==> src/rtl/branch_flag_stage.sv <==
// Branch compare stage: computes rs1-rs2 condition flags and pc+imm target,
// registered behind a two-entry skid buffer with a registered in_ready_o.
module branch_flag_stage #(
  parameter int unsigned XLEN = 32
) (
  input  logic            clk_i,
  input  logic            rst_i,
  input  logic            flush_i,
  input  logic            in_valid_i,
  output logic            in_ready_o,
  input  logic [XLEN-1:0] rs1_i,
  input  logic [XLEN-1:0] rs2_i,
  input  logic [2:0]      funct3_i,
  input  logic [XLEN-1:0] pc_i,
  input  logic [XLEN-1:0] imm_i,
  output logic            out_valid_o,
  input  logic            out_ready_i,
  output logic [2:0]      funct3_o,
  output logic            zero_flag_o,
  output logic            sign_flag_o,
  output logic            carry_flag_o,
  output logic            overflow_flag_o,
  output logic [XLEN-1:0] target_o
);

  typedef struct packed {
    logic [2:0]      funct3;
    logic            zero;
    logic            sign;
    logic            carry;
    logic            overflow;
    logic [XLEN-1:0] target;
  } beat_t;

  // EMPTY/ONE/FULL correspond to (main_v, skid_v) = 00/10/11.
  typedef enum logic [1:0] {EMPTY, ONE, FULL} state_t;

  state_t      state;
  beat_t       in_beat;
  beat_t       main_q;
  beat_t       skid_q;
  logic [XLEN:0] diff;
  logic        accept;
  logic        deliver;

  always_comb begin
    diff             = {1'b0, rs1_i} + {1'b0, ~rs2_i} + {{XLEN{1'b0}}, 1'b1};
    in_beat          = '0;
    in_beat.funct3   = funct3_i;
    in_beat.zero     = (diff[XLEN-1:0] == '0);
    in_beat.sign     = diff[XLEN-1];
    in_beat.carry    = ~diff[XLEN];
    in_beat.overflow = (rs1_i[XLEN-1] ^ rs2_i[XLEN-1]) & (rs1_i[XLEN-1] ^ diff[XLEN-1]);
    in_beat.target   = pc_i + imm_i;
    accept           = in_valid_i & in_ready_o;
    deliver          = out_valid_o & out_ready_i;
  end

  always_ff @(posedge clk_i or posedge rst_i) begin
    if (rst_i) begin
      state       <= EMPTY;
      main_q      <= '0;
      skid_q      <= '0;
      out_valid_o <= 1'b0;
      in_ready_o  <= 1'b1;
    end else if (flush_i) begin
      // Payload is left as-is; only the valids are dropped.
      state       <= EMPTY;
      out_valid_o <= 1'b0;
      in_ready_o  <= 1'b1;
    end else begin
      case (state)
        EMPTY: begin
          if (accept) begin
            main_q      <= in_beat;
            state       <= ONE;
            out_valid_o <= 1'b1;
          end
        end
        ONE: begin
          if (accept && deliver) begin
            main_q <= in_beat;
          end else if (accept) begin
            skid_q     <= in_beat;
            state      <= FULL;
            in_ready_o <= 1'b0;
          end else if (deliver) begin
            state       <= EMPTY;
            out_valid_o <= 1'b0;
          end
        end
        FULL: begin
          if (deliver) begin
            main_q     <= skid_q;
            state      <= ONE;
            in_ready_o <= 1'b1;
          end
        end
        default: begin
          state       <= EMPTY;
          out_valid_o <= 1'b0;
          in_ready_o  <= 1'b1;
        end
      endcase
    end
  end

  assign funct3_o        = main_q.funct3;
  assign zero_flag_o     = main_q.zero;
  assign sign_flag_o     = main_q.sign;
  assign carry_flag_o    = main_q.carry;
  assign overflow_flag_o = main_q.overflow;
  assign target_o        = main_q.target;

endmodule
==> config.mk <==
export PLATFORM = asap7
export DESIGN_NAME = branch_flag_stage
export DESIGN_NICKNAME = d
export VERILOG_FILES = /design/src/rtl/branch_flag_stage.sv
export SDC_FILE = /design/constraint.sdc
export NUM_CORES = 1
export LEC_CHECK = 0
export ABC_CLOCK_PERIOD_IN_PS = 1060
export BUFFER_PORTS_ARGS = -buffer_cell BUFx2_ASAP7_75t_R
export CORE_MARGIN = 1.2
export CORE_UTILIZATION = 63
export CORNER = WC
export DETAILED_ROUTE_END_ITERATION = 10
export GPL_TIMING_DRIVEN = 0
export HOLD_SLACK_MARGIN = 2.0
export PLACE_DENSITY_LB_ADDON = 0.1
export SLEW_MARGIN = 0
export SYNTH_ARGS = -nofsm -noshare
export SYNTH_HDL_FRONTEND = slang
export SYNTH_SLANG_ARGS = --single-unit
==> constraint.sdc <==
# times in ps, capacitances in fF
create_clock -name clk_i -period 1060 [get_ports clk_i]
set_clock_uncertainty 15 [all_clocks]
set_input_delay 212 -clock clk_i [delete_from_list [all_inputs] [get_ports clk_i]]
set_output_delay 212 -clock clk_i [all_outputs]
set_load 2 [all_outputs]
==> results of run 1 <==
registers in the layout (all words and copies together) (netlist names):
name             count
zero_flag_o          1
in_ready_o           1
funct3_o             3
out_valid_o          1
state                2
target_o            32
skid_q              39
overflow_flag_o      1
carry_flag_o         1
sign_flag_o          1
cells by family after synthesis:
group / after synthesis / share of synthesized area [%]
AND/OR/NAND/NOR: 302 / 21.7
XOR/XNOR: 117 / 14.9
other: 1 / 0.0346
buffers and inverters: 154 / 6.06
flip-flops: 82 / 24.6
AO/OA/AOI/OAI: 278 / 25.9
adder cells (fa/ha/maj): 65 / 6.81
layout by cell type (no fill, tap or decap), types with 5 or more instances in the layout:
master | netlist | final
AO221x1_ASAP7_75t_R | 13 | 13
AO211x2_ASAP7_75t_R | 7 | 7
XOR2x2_ASAP7_75t_R | 48 | 48
AO21x1_ASAP7_75t_R | 86 | 86
OR3x1_ASAP7_75t_R | 12 | 12
MAJx2_ASAP7_75t_R | 64 | 64
AND5x1_ASAP7_75t_R | 10 | 10
NAND3x1_ASAP7_75t_R | 5 | 5
TIEHIx1_ASAP7_75t_R | 1 | 82
OA211x2_ASAP7_75t_R | 45 | 45
AND4x1_ASAP7_75t_R | 9 | 9
OAI21x1_ASAP7_75t_R | 6 | 6
AND2x2_ASAP7_75t_R | 105 | 105
AND3x1_ASAP7_75t_R | 35 | 35
NAND2x1_ASAP7_75t_R | 93 | 93
DFFASRHQNx1_ASAP7_75t_R | 82 | 82
AOI21x1_ASAP7_75t_R | 50 | 50
BUFx2_ASAP7_75t_R | 23 | 196
BUFx4_ASAP7_75t_R | 0 | 9
NOR2x1_ASAP7_75t_R | 11 | 11
AO31x2_ASAP7_75t_R | 8 | 8
OR2x2_ASAP7_75t_R | 16 | 16
XNOR2x2_ASAP7_75t_R | 61 | 61
INVx1_ASAP7_75t_R | 128 | 127
OA21x2_ASAP7_75t_R | 39 | 39
metrics by stage:
| step | cells | cell area, µm² | power, W | util (%) |
|---|---|---|---|---|
| after floorplan | 1080 | 130 | 0.000291 | - |
| after global placement | 1355 | 146 | 0.000335 | 75.0 |
| after detailed placement | 1357 | 146 | 0.000339 | 75.3 |
| after CTS | 1373 | 148 | 0.000385 | 76.5 |
| after global routing | 1373 | 148 | 0.000398 | 76.5 |
| final | 1373 | 148 | 0.000384 | 76.5 |
critical path, stage by stage:
cell and delay (ps):
BUFx2_ASAP7_75t_R 26, AND2x2_ASAP7_75t_R 34, FAx1_ASAP7_75t_R 36, MAJx2_ASAP7_75t_R 57
OA211x2_ASAP7_75t_R 49, AO221x1_ASAP7_75t_R 65, AO211x2_ASAP7_75t_R 44, NAND2x1_ASAP7_75t_R 40
AO221x1_ASAP7_75t_R 59, AND4x1_ASAP7_75t_R 59, AO221x1_ASAP7_75t_R 43, XOR2x2_ASAP7_75t_R 40
AO221x1_ASAP7_75t_R 42
power by group:
| group | switching [W] | internal (W) |
|---|---|---|
| logic | 0.0000972 | 0.000102 |
| registers | 0.0000158 | 0.000120 |
| clock network | 0.0000287 | 0.0000186 |
| total | 0.000142 | 0.000241 |
routing by layer:
layer	up-vias	GRT usage, %
M4	124	2.37
M7	-	0
M3	638	25.7
M6	0	0
M1	3858	-
M2	5388	24.8
M5	0	3.90
final cells by class:
type	instances	area, µm²	share of cell area (%)
Multi-Input combinational cell	762	87.6	59.0
Sequential cell	82	31.1	20.9
Timing Repair Buffer	175	13.3	8.93
Inverter	128	5.64	3.80
Tie cell	82	3.59	2.42
Tap cell	102	2.97	2.00
Buffer	26	2.06	1.38
Clock buffer	10	1.12	0.756
Clock inverter	6	1.11	0.746
path summary, 6_finish.rpt:
path	start	end	slack (ps)	cells past startpoint
min in group asynchronous	rst_i	target_o[18]	106	2
setup / recovery	imm_i[0]	target_o[28]	298	13
hold reg to reg	skid_q[4]	skid_q[4]	66	1
hold / removal	skid_q[4]	skid_q[4]	66	1
max in group asynchronous	rst_i	skid_q[2]	784	4
setup reg to reg	state[0]	carry_flag_o	460	8
==> tab_implementation.tex, run 1 <==
\begin{tabular}{lr}
\hline
Metric & Value \\
\hline
\multicolumn{2}{l}{\textbf{Status}} \\
\quad Run status & finished, final reports clean \\
\multicolumn{2}{l}{\textbf{Drt}} \\
\quad Residual antenna-violating net count after detailed routing & 0 \\
\quad Routed wirelength normalized by instance count & 2.00 µm \\
\quad Amount of wire on M4 after detailed routing & 265 µm \\
\quad Number of violations reported at the end of detailed-routing iteration 0 & 228 \\
\quad Topmost layer with routed signal wires & M5 \\
\quad Residual DRC & 0 \\
\quad Number of iterations in the first detailed-routing pass & 4 \\
\quad Total M3 wirelength after detailed routing & between 1000 and 1500 µm \\
\quad WL M2 & just over 900 µm \\
\quad Average vias per placed instance & 7.29 \\
\quad Routed Wire Length & around 2700 µm \\
\quad Vias & 10000 \\
\multicolumn{2}{l}{\textbf{Timing}} \\
\quad Worst-case hold slack & 65.7 ps \\
\quad Min setup slack post-route & 298 ps \\
\quad Shortest clock period the worst path allows after layout & 762 ps \\
\quad Hold Violations, Final & 0 \\
\quad Maximum clock frequency & approximately 1300 MHz \\
\quad Setup tns final & 0 ps \\
\quad Count of final max-slew check failures & 0 \\
\quad Transition at the pin with the smallest max-transition slack & 132 ps \\
\quad Worst rel slew slack & 58.7\% \\
\quad Portion of the clock cycle consumed by the worst path in the final layout & 71.9\% \\
\quad Setup repair after global routing missed its margin & false \\
\quad Final setup viols & 0 \\
\multicolumn{2}{l}{\textbf{Global route}} \\
\quad Via count of the first global-routing pass & 9374 \\
\quad GRT Total Usage & between 10\% and 20\% \\
\quad First-pass GRT wire length & 4370 µm \\
\quad Pin count of the biggest net entering global routing & 42 \\
\quad Overflow left after global routing & 0 \\
\multicolumn{2}{l}{\textbf{Critical path}} \\
\quad Critical path peak fanout & 4 \\
\quad Arr. time, crit path & 811 ps \\
\quad Element type at the critical path start & primary input \\
\quad CP Capture Type & flop \\
\quad Data required time of the worst path & 1109 ps \\
\quad Classification of the worst setup path & in -> reg \\
\multicolumn{2}{l}{\textbf{Synth}} \\
\quad Gate count after technology mapping & 999 \\
\quad Most frequent cell after synthesis & INVx1\_ASAP7\_75t\_R \\
\quad Portion of the post-synthesis area used by sequential elements & between 20 and 25\% \\
\quad Total of warnings raised by yosys & 1 \\
\quad Area fraction of the dominant cell type after synthesis & between 20\% and 30\% \\
\quad Synth cell types & 42 \\
\quad Post-Syn Area per Cell & 0.127 µm² \\
\quad Commonest cells in the netlist & INVx1\_ASAP7\_75t\_R (128), AND2x2\_ASAP7\_75t\_R (105), NAND2x1\_ASAP7\_75t\_R (93) \\
\quad Post-synthesis cell type with the largest combined area & DFFASRHQNx1\_ASAP7\_75t\_R \\
\quad Fraction of registers with async set/reset & 100\% \\
\quad Dominant register cell in the synthesized netlist & DFFASRHQNx1\_ASAP7\_75t\_R \\
\quad Number of synthesized register bits & 82 \\
\quad Largest cells by area after synthesis & DFFASRHQNx1\_ASAP7\_75t\_R (25\%), XNOR2x2\_ASAP7\_75t\_R (7.7\%), AND2x2\_ASAP7\_75t\_R (7.3\%) \\
\quad Post-Syn Area & 126 µm² \\
\multicolumn{2}{l}{\textbf{Clock network}} \\
\quad Post-CTS setup buffers & 0 \\
\quad CTS H-tree lvls & 3 \\
\quad Hold bufs inserted after CTS & 0 \\
\quad Buffers from clock root to sink, at most & 2 \\
\quad Clock-pin slew on the worst setup and hold paths & 42 ps \\
\quad Number of CTS-inserted buffers & 9 \\
\quad Latest clock arrival within the worst-skew pair & about 95 ps \\
\quad Sink Count & 82 \\
\quad Post-CTS resize count & 0 \\
\quad Clock tree from TritonCTS & done \\
\quad Clock root cell & BUFx4\_ASAP7\_75t\_R \\
\multicolumn{2}{l}{\textbf{Power}} \\
\quad Worst supply voltage drop on vdd & roughly 1000 µV \\
\quad Leakage power & 1460 nW \\
\quad Power density over the cells & 2590 nW/µm² \\
\multicolumn{2}{l}{\textbf{Job}} \\
\quad Number of max-cap violations & 0 \\
\multicolumn{2}{l}{\textbf{Die}} \\
\quad Placement Rows & 51 \\
\quad Die footprint & roughly 270 µm² \\
\quad I/O pin total & 177 \\
\quad Height of the chip & 16.6 µm \\
\quad Initial Util & approximately two thirds \\
\quad Die Span X & 16.6 µm \\
\quad Core Area & 194 µm² \\
\multicolumn{2}{l}{\textbf{Placement}} \\
\quad Half-perimeter wire length after detailed placement & 2300 µm \\
\quad Worst setup slack before clock tree synthesis & 209 ps \\
\quad Buffers on Ports & 173 \\
\quad Gp weighted congestion & 0.551 \\
\multicolumn{2}{l}{\textbf{Cells and area}} \\
\quad Fill cell total of the finished layout & roughly 1100 \\
\quad Count of nets after finishing & about 1400 \\
\quad Antenna diode count & 0 \\
\quad P\&R area growth vs syn & 17.4\% \\
\quad Fraction of layout cells with a size suffix above 1 & 49.0\% \\
\multicolumn{2}{l}{\textbf{Min path}} \\
\quad Worst hold-check path type & reg -> reg \\
\hline
\end{tabular}
Power figures use the tool's default switching activity.
==> run 2: changes to the inputs <==
--- a/config.mk
+++ b/config.mk
@@ -5,10 +5,10 @@
 export SDC_FILE = /design/constraint.sdc
 export NUM_CORES = 1
 export LEC_CHECK = 0
-export ABC_CLOCK_PERIOD_IN_PS = 1060
+export ABC_CLOCK_PERIOD_IN_PS = 742
 export BUFFER_PORTS_ARGS = -buffer_cell BUFx2_ASAP7_75t_R
 export CORE_MARGIN = 1.2
-export CORE_UTILIZATION = 63
+export CORE_UTILIZATION = 58
 export CORNER = WC
 export DETAILED_ROUTE_END_ITERATION = 10
 export GPL_TIMING_DRIVEN = 0
==> constraint.sdc (replaced) <==
# times in ps, capacitances in fF
create_clock -name clk_i -period 742 [get_ports clk_i]
set_clock_uncertainty 15 [all_clocks]
set_input_delay 148.4 -clock clk_i [delete_from_list [all_inputs] [get_ports clk_i]]
set_output_delay 148.4 -clock clk_i [all_outputs]
set_load 2 [all_outputs]
==> run 2 against run 1 <==
Against the previous run:
- worst setup slack got worse by 240 ps
- sequential power increased by 43%
- count of clock-buffer cells in the layout increased by 1
- critical endpoint unchanged
- largest cell class unchanged
- sequential share of layout area about the same
- flip-flop and latch count unchanged
- utilization decreased by 7.1 points
- final area increased by 0.13%
- die area increased by 7.4%
==> tab_implementation.tex, run 2 (same netlist as run 1, synthesis figures left out) <==
\begin{tabular}{lr}
\hline
Metric & Value \\
\hline
\multicolumn{2}{l}{\textbf{Placement}} \\
\quad Gp weighted congestion & 0.561 (+1.9\%) \\
\quad Half-perimeter wire length after detailed placement & 2240 µm (-2.8\%) \\
\quad Buffers on Ports & 173 (unchanged) \\
\quad DP Area & 146 µm² (+0.12\%) \\
\quad Inst Count DP & 1363 (+0.44\%) \\
\quad Worst setup slack before clock tree synthesis & -36.8 ps (-246 ps) \\
\multicolumn{2}{l}{\textbf{Global route}} \\
\quad Pin count of the biggest net entering global routing & 35 (-17\%) \\
\quad Via count of the first global-routing pass & 9365 (-0.096\%) \\
\quad Overflow left after global routing & 0 (unchanged) \\
\quad First-pass GRT wire length & 4300 µm (-1.7\%) \\
\quad GRT Total Usage & 10.7\% (-1.0 points) \\
\multicolumn{2}{l}{\textbf{Cells and area}} \\
\quad Number of standard cells in the final layout excluding fillers & 1379 (+0.44\%) \\
\quad Most frequent standard cell in the layout excluding fill and tap cells & BUFx2\_ASAP7\_75t\_R \\
\quad Fraction of layout cells with a size suffix above 1 & 49.0\% (unchanged) \\
\quad Flip-flop and latch area & 31.1 µm² (unchanged) \\
\quad Leading cell types in the layout, fill and taps excluded & BUFx2\_ASAP7\_75t\_R (196), INVx1\_ASAP7\_75t\_R (127), AND2x2\_ASAP7\_75t\_R (105) \\
\quad Area of all placed cells without fillers & 149 µm² (+0.13\%) \\
\quad Count of nets after finishing & 1403 (unchanged) \\
\quad Footprint of the multi-input gates & 87.6 µm² (unchanged) \\
\quad Antenna diode count & 0 (unchanged) \\
\quad Number of flip-flops under the largest register name & 39 (unchanged) \\
\quad Fill cell total of the finished layout & 1233 (+14\%) \\
\quad Share of the core filled with cells & 69.4\% (-7.1 points) \\
\quad Register ranked first by flip-flop count & skid\_q \\
\quad P\&R area growth vs syn & 17.6\% \\
\multicolumn{2}{l}{\textbf{Clock network}} \\
\quad Clock root cell & BUFx4\_ASAP7\_75t\_R \\
\quad Sink Count & 82 (unchanged) \\
\quad Post-CTS resize count & 0 (unchanged) \\
\quad Number of CTS-inserted buffers & 9 (unchanged) \\
\quad Clock tree from TritonCTS & done \\
\quad Buffers from clock root to sink, at most & 2 (unchanged) \\
\quad Post-CTS setup buffers & 0 (unchanged) \\
\quad Clock-pin slew on the worst setup and hold paths & 43 ps (about the same) \\
\quad CTS H-tree lvls & 3 (unchanged) \\
\quad Latest clock arrival within the worst-skew pair & 95 ps (about the same) \\
\quad Hold bufs inserted after CTS & 0 (unchanged) \\
\multicolumn{2}{l}{\textbf{Timing}} \\
\quad Maximum clock frequency & 1460 MHz \\
\quad Transition at the pin with the smallest max-transition slack & 126 ps (-6.36 ps) \\
\quad Count of final max-slew check failures & 0 (unchanged) \\
\quad Portion of the clock cycle consumed by the worst path in the final layout & 92.3\% \\
\quad Shortest clock period the worst path allows after layout & around 680 ps \\
\quad Worst-case hold slack & 45.4 ps (-20.3 ps) \\
\quad Min setup slack post-route & 57.0 ps (-241 ps) \\
\quad Worst rel slew slack & 60.7\% (+2.0 points) \\
\quad Hold Violations, Final & 0 (unchanged) \\
\quad Final setup viols & 0 (unchanged) \\
\quad Setup repair after global routing missed its margin & false \\
\multicolumn{2}{l}{\textbf{Critical path}} \\
\quad Element type at the critical path start & primary input \\
\quad CP Capture Type & flop \\
\quad Highest-delay cell along the critical path & AO221x1\_ASAP7\_75t\_R \\
\quad Critical path peak fanout & 4 (unchanged) \\
\quad Largest stage delay on the critical path & 66 ps (about the same) \\
\quad Arr. time, crit path & 735 ps (-76 ps) \\
\quad Data required time of the worst path & 792 ps (-317 ps) \\
\quad Classification of the worst setup path & in -> reg \\
\quad Cell family with the largest share of critical-path delay & compound AO/OA/AOI/OAI gates \\
\quad Number of buffers and inverters on the critical path & 1 (unchanged) \\
\quad Cell Chain, Critical Path & BUFx2 -> AND2x2 -> FAx1 -> MAJx2 -> OA211x2 -> AO221x1 -> AO211x2 -> NAND2x1 -> AO221x1 -> AND4x1 -> AO221x1 -> XOR2x2 -> AO221x1 \\
\quad Library cell appearing most often on the critical path & AO221x1\_ASAP7\_75t\_R \\
\multicolumn{2}{l}{\textbf{Die}} \\
\quad Initial Util & 59.0\% (-6.1 points) \\
\quad Height of the chip & 17.2 µm (+3.6\%) \\
\quad I/O pin total & 177 (unchanged) \\
\quad Die Span X & 17.2 µm (+3.6\%) \\
\quad Core Area & 214 µm² (+10\%) \\
\quad Placement Rows & 54 (+5.9\%) \\
\quad Die footprint & 295 µm² (+7.4\%) \\
\multicolumn{2}{l}{\textbf{Drt}} \\
\quad Routed Wire Length & 2660 µm (-3.0\%) \\
\quad Vias & 9804 (-2.0\%) \\
\quad Routed wirelength normalized by instance count & 1.93 µm (-3.5\%) \\
\quad Number of iterations in the first detailed-routing pass & 4 (unchanged) \\
\quad Residual DRC & 0 (unchanged) \\
\quad Average vias per placed instance & 7.11 (-2.5\%) \\
\quad Residual antenna-violating net count after detailed routing & 0 (unchanged) \\
\quad Number of violations reported at the end of detailed-routing iteration 0 & 219 (-3.9\%) \\
\multicolumn{2}{l}{\textbf{Power}} \\
\quad Net Switching & 0.000199 W (+40\%) \\
\quad Internal power & 0.000348 W (+44\%) \\
\quad Leakage power & 1460 nW (about the same) \\
\quad Register share of total power & 35.4\% (about the same) \\
\quad Share of total power in the clock network & 12.5\% (+0.2 points) \\
\quad Worst supply voltage drop on vdd & 1690 µV (+61\%) \\
\quad Share of total power consumed by net switching & 36.3\% (-0.58 points) \\
\quad Power density over the cells & 3690 nW/µm² (+42\%) \\
\quad Combinational fraction of design power & 52.1\% (-0.2 points) \\
\multicolumn{2}{l}{\textbf{Job}} \\
\quad Number of max-cap violations & 0 (unchanged) \\
\multicolumn{2}{l}{\textbf{Min path}} \\
\quad Worst hold-check path type & in -> async \\
\multicolumn{2}{l}{\textbf{Status}} \\
\quad Run status & finished, final reports clean \\
\hline
\end{tabular}
## run 2: final timing paths
path	from	endpoint	slack [ps]	cells past startpoint
setup reg to reg	state[0]	carry_flag_o	143	8
setup / recovery	imm_i[0]	target_o[28]	57	13
hold / removal	rst_i	target_o[16]	45	2
max in group asynchronous	rst_i	target_o[0]	525	4
min in group clk_i	flush_i	state[1]	65	3
hold reg to reg	skid_q[9]	skid_q[9]	66	1
## run 2: final cells by class
cell class	instances	area share (%)
multi-input combinational	762	58.9
sequential	82	20.9
timing repair buffer	175	8.92
inverter	128	3.80
tie	82	2.41
tap	108	2.12
buffer	26	1.38
clock buffer	11	0.893
clock inverter	5	0.618
## run 2: stage by stage
| step | setup TNS, ps | total power, W |
|---|---|---|
| after floorplan | 0 | 0.000415 |
| after global placement | -260 | 0.000479 |
| after detailed placement | -199 | 0.000483 |
| after CTS | 0 | 0.000549 |
| after global routing | 0 | 0.000568 |
| final | 0 | 0.000548 |
## run 2: power by group through the flow
stage / logic (W) / registers [W] / clock network [W]
final: 0.000286 / 0.000194 / 0.0000683
after global routing: 0.000300 / 0.000196 / 0.0000713
after floorplan: 0.000220 / 0.000195 / 0
after global placement: 0.000282 / 0.000197 / 0
after CTS: 0.000287 / 0.000194 / 0.0000686
after detailed placement: 0.000285 / 0.000198 / 0
## run 2: routing by layer
| layer | GRT usage [%] | vias to the layer above | share of wire, % | routed length [µm] |
|---|---|---|---|---|
| M6 | 0 | 0 | 0 | 0 |
| M4 | 2.14 | 119 | 8.4 | 224 |
| M2 | 22.4 | 5290 | 35 | 922 |
| M1 | - | 3857 | - | - |
| M3 | 23.6 | 536 | 52 | 1380 |
| M5 | 3.81 | 2 | 5.0 | 132 |
| M7 | 0 | - | 0 | 0 |
## run 2: worst reg2reg max path, stage delays in order, from the launching register on
cell                     delay (ps)
DFFASRHQNx1_ASAP7_75t_R         130
INVx1_ASAP7_75t_R                51
AND2x2_ASAP7_75t_R               44
INVx1_ASAP7_75t_R                22
AO32x1_ASAP7_75t_R               64
NAND2x1_ASAP7_75t_R              52
BUFx2_ASAP7_75t_R                71
BUFx2_ASAP7_75t_R                73
OA21x2_ASAP7_75t_R               52
==> run 3: changes to the inputs <==
==> constraint.sdc (replaced) <==
# times in ps, capacitances in fF
create_clock -name clk_i -period 742 [get_ports clk_i]
set_clock_uncertainty 15 [all_clocks]
set_input_delay 74.2 -clock clk_i [delete_from_list [all_inputs] [get_ports clk_i]]
set_output_delay 74.2 -clock clk_i [all_outputs]
set_load 2 [all_outputs]
==> run 3 against run 2 <==
Against the previous run:
- cell count rose by 0.44%
- utilization rose by 0.20 points
- final area rose by 0.29%
- first-iteration DRC count up 7.3%
- global-route usage is essentially flat
- worst setup slack better by 73 ps
- fmax rose by 12%
- flip-flop and latch count unchanged
- non-clock buffer count grew 6
- via count down 0.13%
- sequential share of layout area down 0.061 points
- count of clock-buffer cells in the layout unchanged
==> tab_implementation.tex, run 3 (same netlist as run 1, synthesis figures left out) <==
\begin{tabular}{lr}
\hline
Metric & Value \\
\hline
\multicolumn{2}{l}{\textbf{Critical path}} \\
\quad CP Capture Type & flop \\
\quad Library cell appearing most often on the critical path & AO221x1\_ASAP7\_75t\_R \\
\quad Element type at the critical path start & primary input \\
\quad Classification of the worst setup path & in -> reg \\
\quad Cell family with the largest share of critical-path delay & compound AO/OA/AOI/OAI gates \\
\quad Arr. time, crit path & 661 ps (-73 ps) \\
\quad Cell Chain, Critical Path & BUFx2 -> AND2x2 -> FAx1 -> MAJx2 -> OA211x2 -> AO221x1 -> AO211x2 -> NAND2x1 -> AO221x1 -> AND4x1 -> AO221x1 -> XOR2x2 -> AO221x1 \\
\quad Critical path peak fanout & 4 (unchanged) \\
\quad Data required time of the worst path & 792 ps (about the same) \\
\quad Highest-delay cell along the critical path & AO221x1\_ASAP7\_75t\_R \\
\quad Largest stage delay on the critical path & 66 ps (about the same) \\
\quad Number of buffers and inverters on the critical path & 1 (unchanged) \\
\multicolumn{2}{l}{\textbf{Global route}} \\
\quad M2 global-route usage & 22.4\% (about the same) \\
\quad Via count of the first global-routing pass & 9398 (+0.35\%) \\
\quad Pin count of the biggest net entering global routing & 35 (unchanged) \\
\quad Overflow left after global routing & 0 (unchanged) \\
\quad Layer with the highest usage after global routing & M3 \\
\quad First-pass GRT wire length & 4300 µm (+0.21\%) \\
\quad M4 capacity usage during global routing & 2.16\% (+0.013 points) \\
\quad GR Layer Usage M3 & 23.8\% (+0.17 points) \\
\quad GRT Total Usage & 10.8\% (+0.019 points) \\
\multicolumn{2}{l}{\textbf{Power}} \\
\quad Worst supply voltage drop on vdd & 1690 µV (-0.17\%) \\
\quad Power density over the cells & 3680 nW/µm² (-0.24\%) \\
\quad Leakage power & 1460 nW (+0.39\%) \\
\quad Total power after layout & 0.000548 W (about the same) \\
\multicolumn{2}{l}{\textbf{Timing}} \\
\quad Shortest clock period the worst path allows after layout & 612 ps (-73.4 ps) \\
\quad Maximum clock frequency & 1640 MHz (+12\%) \\
\quad Final setup viols & 0 (unchanged) \\
\quad Hold Violations, Final & 0 (unchanged) \\
\quad Portion of the clock cycle consumed by the worst path in the final layout & 82.4\% (-9.9 points) \\
\quad Count of final max-slew check failures & 0 (unchanged) \\
\quad Worst rel slew slack & 60.3\% (-0.37 points) \\
\quad Setup repair after global routing missed its margin & false \\
\quad Transition at the pin with the smallest max-transition slack & 127 ps (+1.18 ps) \\
\multicolumn{2}{l}{\textbf{Placement}} \\
\quad Gp weighted congestion & 0.561 (unchanged) \\
\quad DP Area & 146 µm² (unchanged) \\
\quad Half-perimeter wire length after detailed placement & 2240 µm (unchanged) \\
\quad Buffers on Ports & 173 (unchanged) \\
\multicolumn{2}{l}{\textbf{Clock network}} \\
\quad Sink Count & 82 (unchanged) \\
\quad Buffers from clock root to sink, at most & 2 (unchanged) \\
\quad Post-CTS resize count & 0 (unchanged) \\
\quad Clock root cell & BUFx4\_ASAP7\_75t\_R \\
\quad Clock tree from TritonCTS & done \\
\quad Number of CTS-inserted buffers & 9 (unchanged) \\
\quad CTS H-tree lvls & 3 (unchanged) \\
\quad Latest clock arrival within the worst-skew pair & 95 ps (about the same) \\
\quad Clock-pin slew on the worst setup and hold paths & 41 ps (-2 ps) \\
\quad Post-CTS setup buffers & 0 (unchanged) \\
\multicolumn{2}{l}{\textbf{Status}} \\
\quad Run status & finished, final reports clean \\
\multicolumn{2}{l}{\textbf{Cells and area}} \\
\quad Register ranked first by flip-flop count & skid\_q \\
\quad Fraction of layout cells with a size suffix above 1 & 49.3\% (+0.24 points) \\
\quad Count of nets after finishing & 1409 (+0.43\%) \\
\quad Antenna diode count & 0 (unchanged) \\
\quad P\&R area growth vs syn & 17.9\% \\
\quad Number of flip-flops under the largest register name & 39 (unchanged) \\
\quad Area of all placed cells without fillers & 149 µm² (+0.29\%) \\
\quad Leading cell types in the layout, fill and taps excluded & BUFx2\_ASAP7\_75t\_R (202), INVx1\_ASAP7\_75t\_R (127), AND2x2\_ASAP7\_75t\_R (105) \\
\quad Most frequent standard cell in the layout excluding fill and tap cells & BUFx2\_ASAP7\_75t\_R \\
\multicolumn{2}{l}{\textbf{Drt}} \\
\quad Number of iterations in the first detailed-routing pass & 4 (unchanged) \\
\quad Number of violations reported at the end of detailed-routing iteration 0 & 235 (+7.3\%) \\
\quad Average vias per placed instance & 7.07 (-0.57\%) \\
\quad Amount of wire on M4 after detailed routing & 239 µm (+6.7\%) \\
\quad WL M2 & 911 µm (-1.2\%) \\
\quad Residual antenna-violating net count after detailed routing & 0 (unchanged) \\
\quad Vias & 9791 (-0.13\%) \\
\quad Routed wirelength normalized by instance count & 1.92 µm (-0.28\%) \\
\quad Routed Wire Length & 2660 µm (+0.15\%) \\
\quad Total M3 wirelength after detailed routing & 1380 µm (+0.36\%) \\
\quad Residual DRC & 0 (unchanged) \\
\multicolumn{2}{l}{\textbf{Die}} \\
\quad Core Area & 214 µm² (unchanged) \\
\quad I/O pin total & 177 (unchanged) \\
\quad Die Span X & 17.2 µm (unchanged) \\
\quad Die footprint & 295 µm² (unchanged) \\
\quad Height of the chip & 17.2 µm (unchanged) \\
\quad Initial Util & 59.0\% (unchanged) \\
\quad Placement Rows & 54 (unchanged) \\
\multicolumn{2}{l}{\textbf{Job}} \\
\quad Number of max-cap violations & 0 (unchanged) \\
\multicolumn{2}{l}{\textbf{Min path}} \\
\quad Worst hold-check path type & in -> reg \\
\hline
\end{tabular}
-- run 3: final cells by class --
type / count / area (µm²)
clock inverters: 5 / 0.919
flip-flops and latches: 82 / 31.1
plain buffers: 26 / 2.06
well taps: 108 / 3.15
fillers: 1231 / 65.1
tie cells: 82 / 3.59
clock buffers: 11 / 1.33
multi-input cells: 762 / 87.6
repair buffers: 181 / 13.7
inverters: 128 / 5.64
-- run 3: timing repair --
action                                  in CTS  in global routing
hold endpoints to repair                    20                  0
endpoints found under the setup margin       0                  0
hold buffers                                 6                  0
-- run 3: path summary, 6_finish.rpt --
path	startpoint	end	slack (ps)	depth (start not counted)
setup / recovery	imm_i[0]	target_o[28]	130	13
hold / removal	rs2_i[31]	skid_q[32]	15	3
setup reg to reg	state[0]	carry_flag_o	145	8
hold reg to reg	skid_q[9]	skid_q[9]	66	1
max in group asynchronous	rst_i	target_o[0]	543	6
min in group asynchronous	rst_i	target_o[16]	26	4
-- run 3: routing by layer --
metal | part of all wire, % | up-vias
M1 | - | 3869
M2 | 34 | 5255
M3 | 52 | 550
M4 | 9.0 | 117
M5 | 4.8 | 0
M6 | 0 | 0
M7 | 0 | -
-- run 3: worst min-delay path: stages --
cell                 delay (ps)
BUFx2_ASAP7_75t_R            28
OAI22x1_ASAP7_75t_R          17
OA21x2_ASAP7_75t_R           35
-- run 3: power by group --
group / leakage, nW / switching (W) / internal [W]
clock: 31.7 / 0.0000386 / 0.0000294
sequential: 207 / 0.0000220 / 0.000172
combinational: 1220 / 0.000138 / 0.000147
total: 1460 / 0.000199 / 0.000348
-- run 3: metrics by stage --
step	utilization (%)	TNS, ps	hold WS (ps)	instances	worst slack (ps)
floorplan	-	0	64.0	1080	90.2
global placement	68.0	-6.52	65.8	1361	-6.52
detailed placement	68.4	0	68.1	1363	37.4
CTS	69.6	0	11.3	1385	135
global route	69.6	0	10.9	1385	123
finish	69.6	0	14.7	1385	130
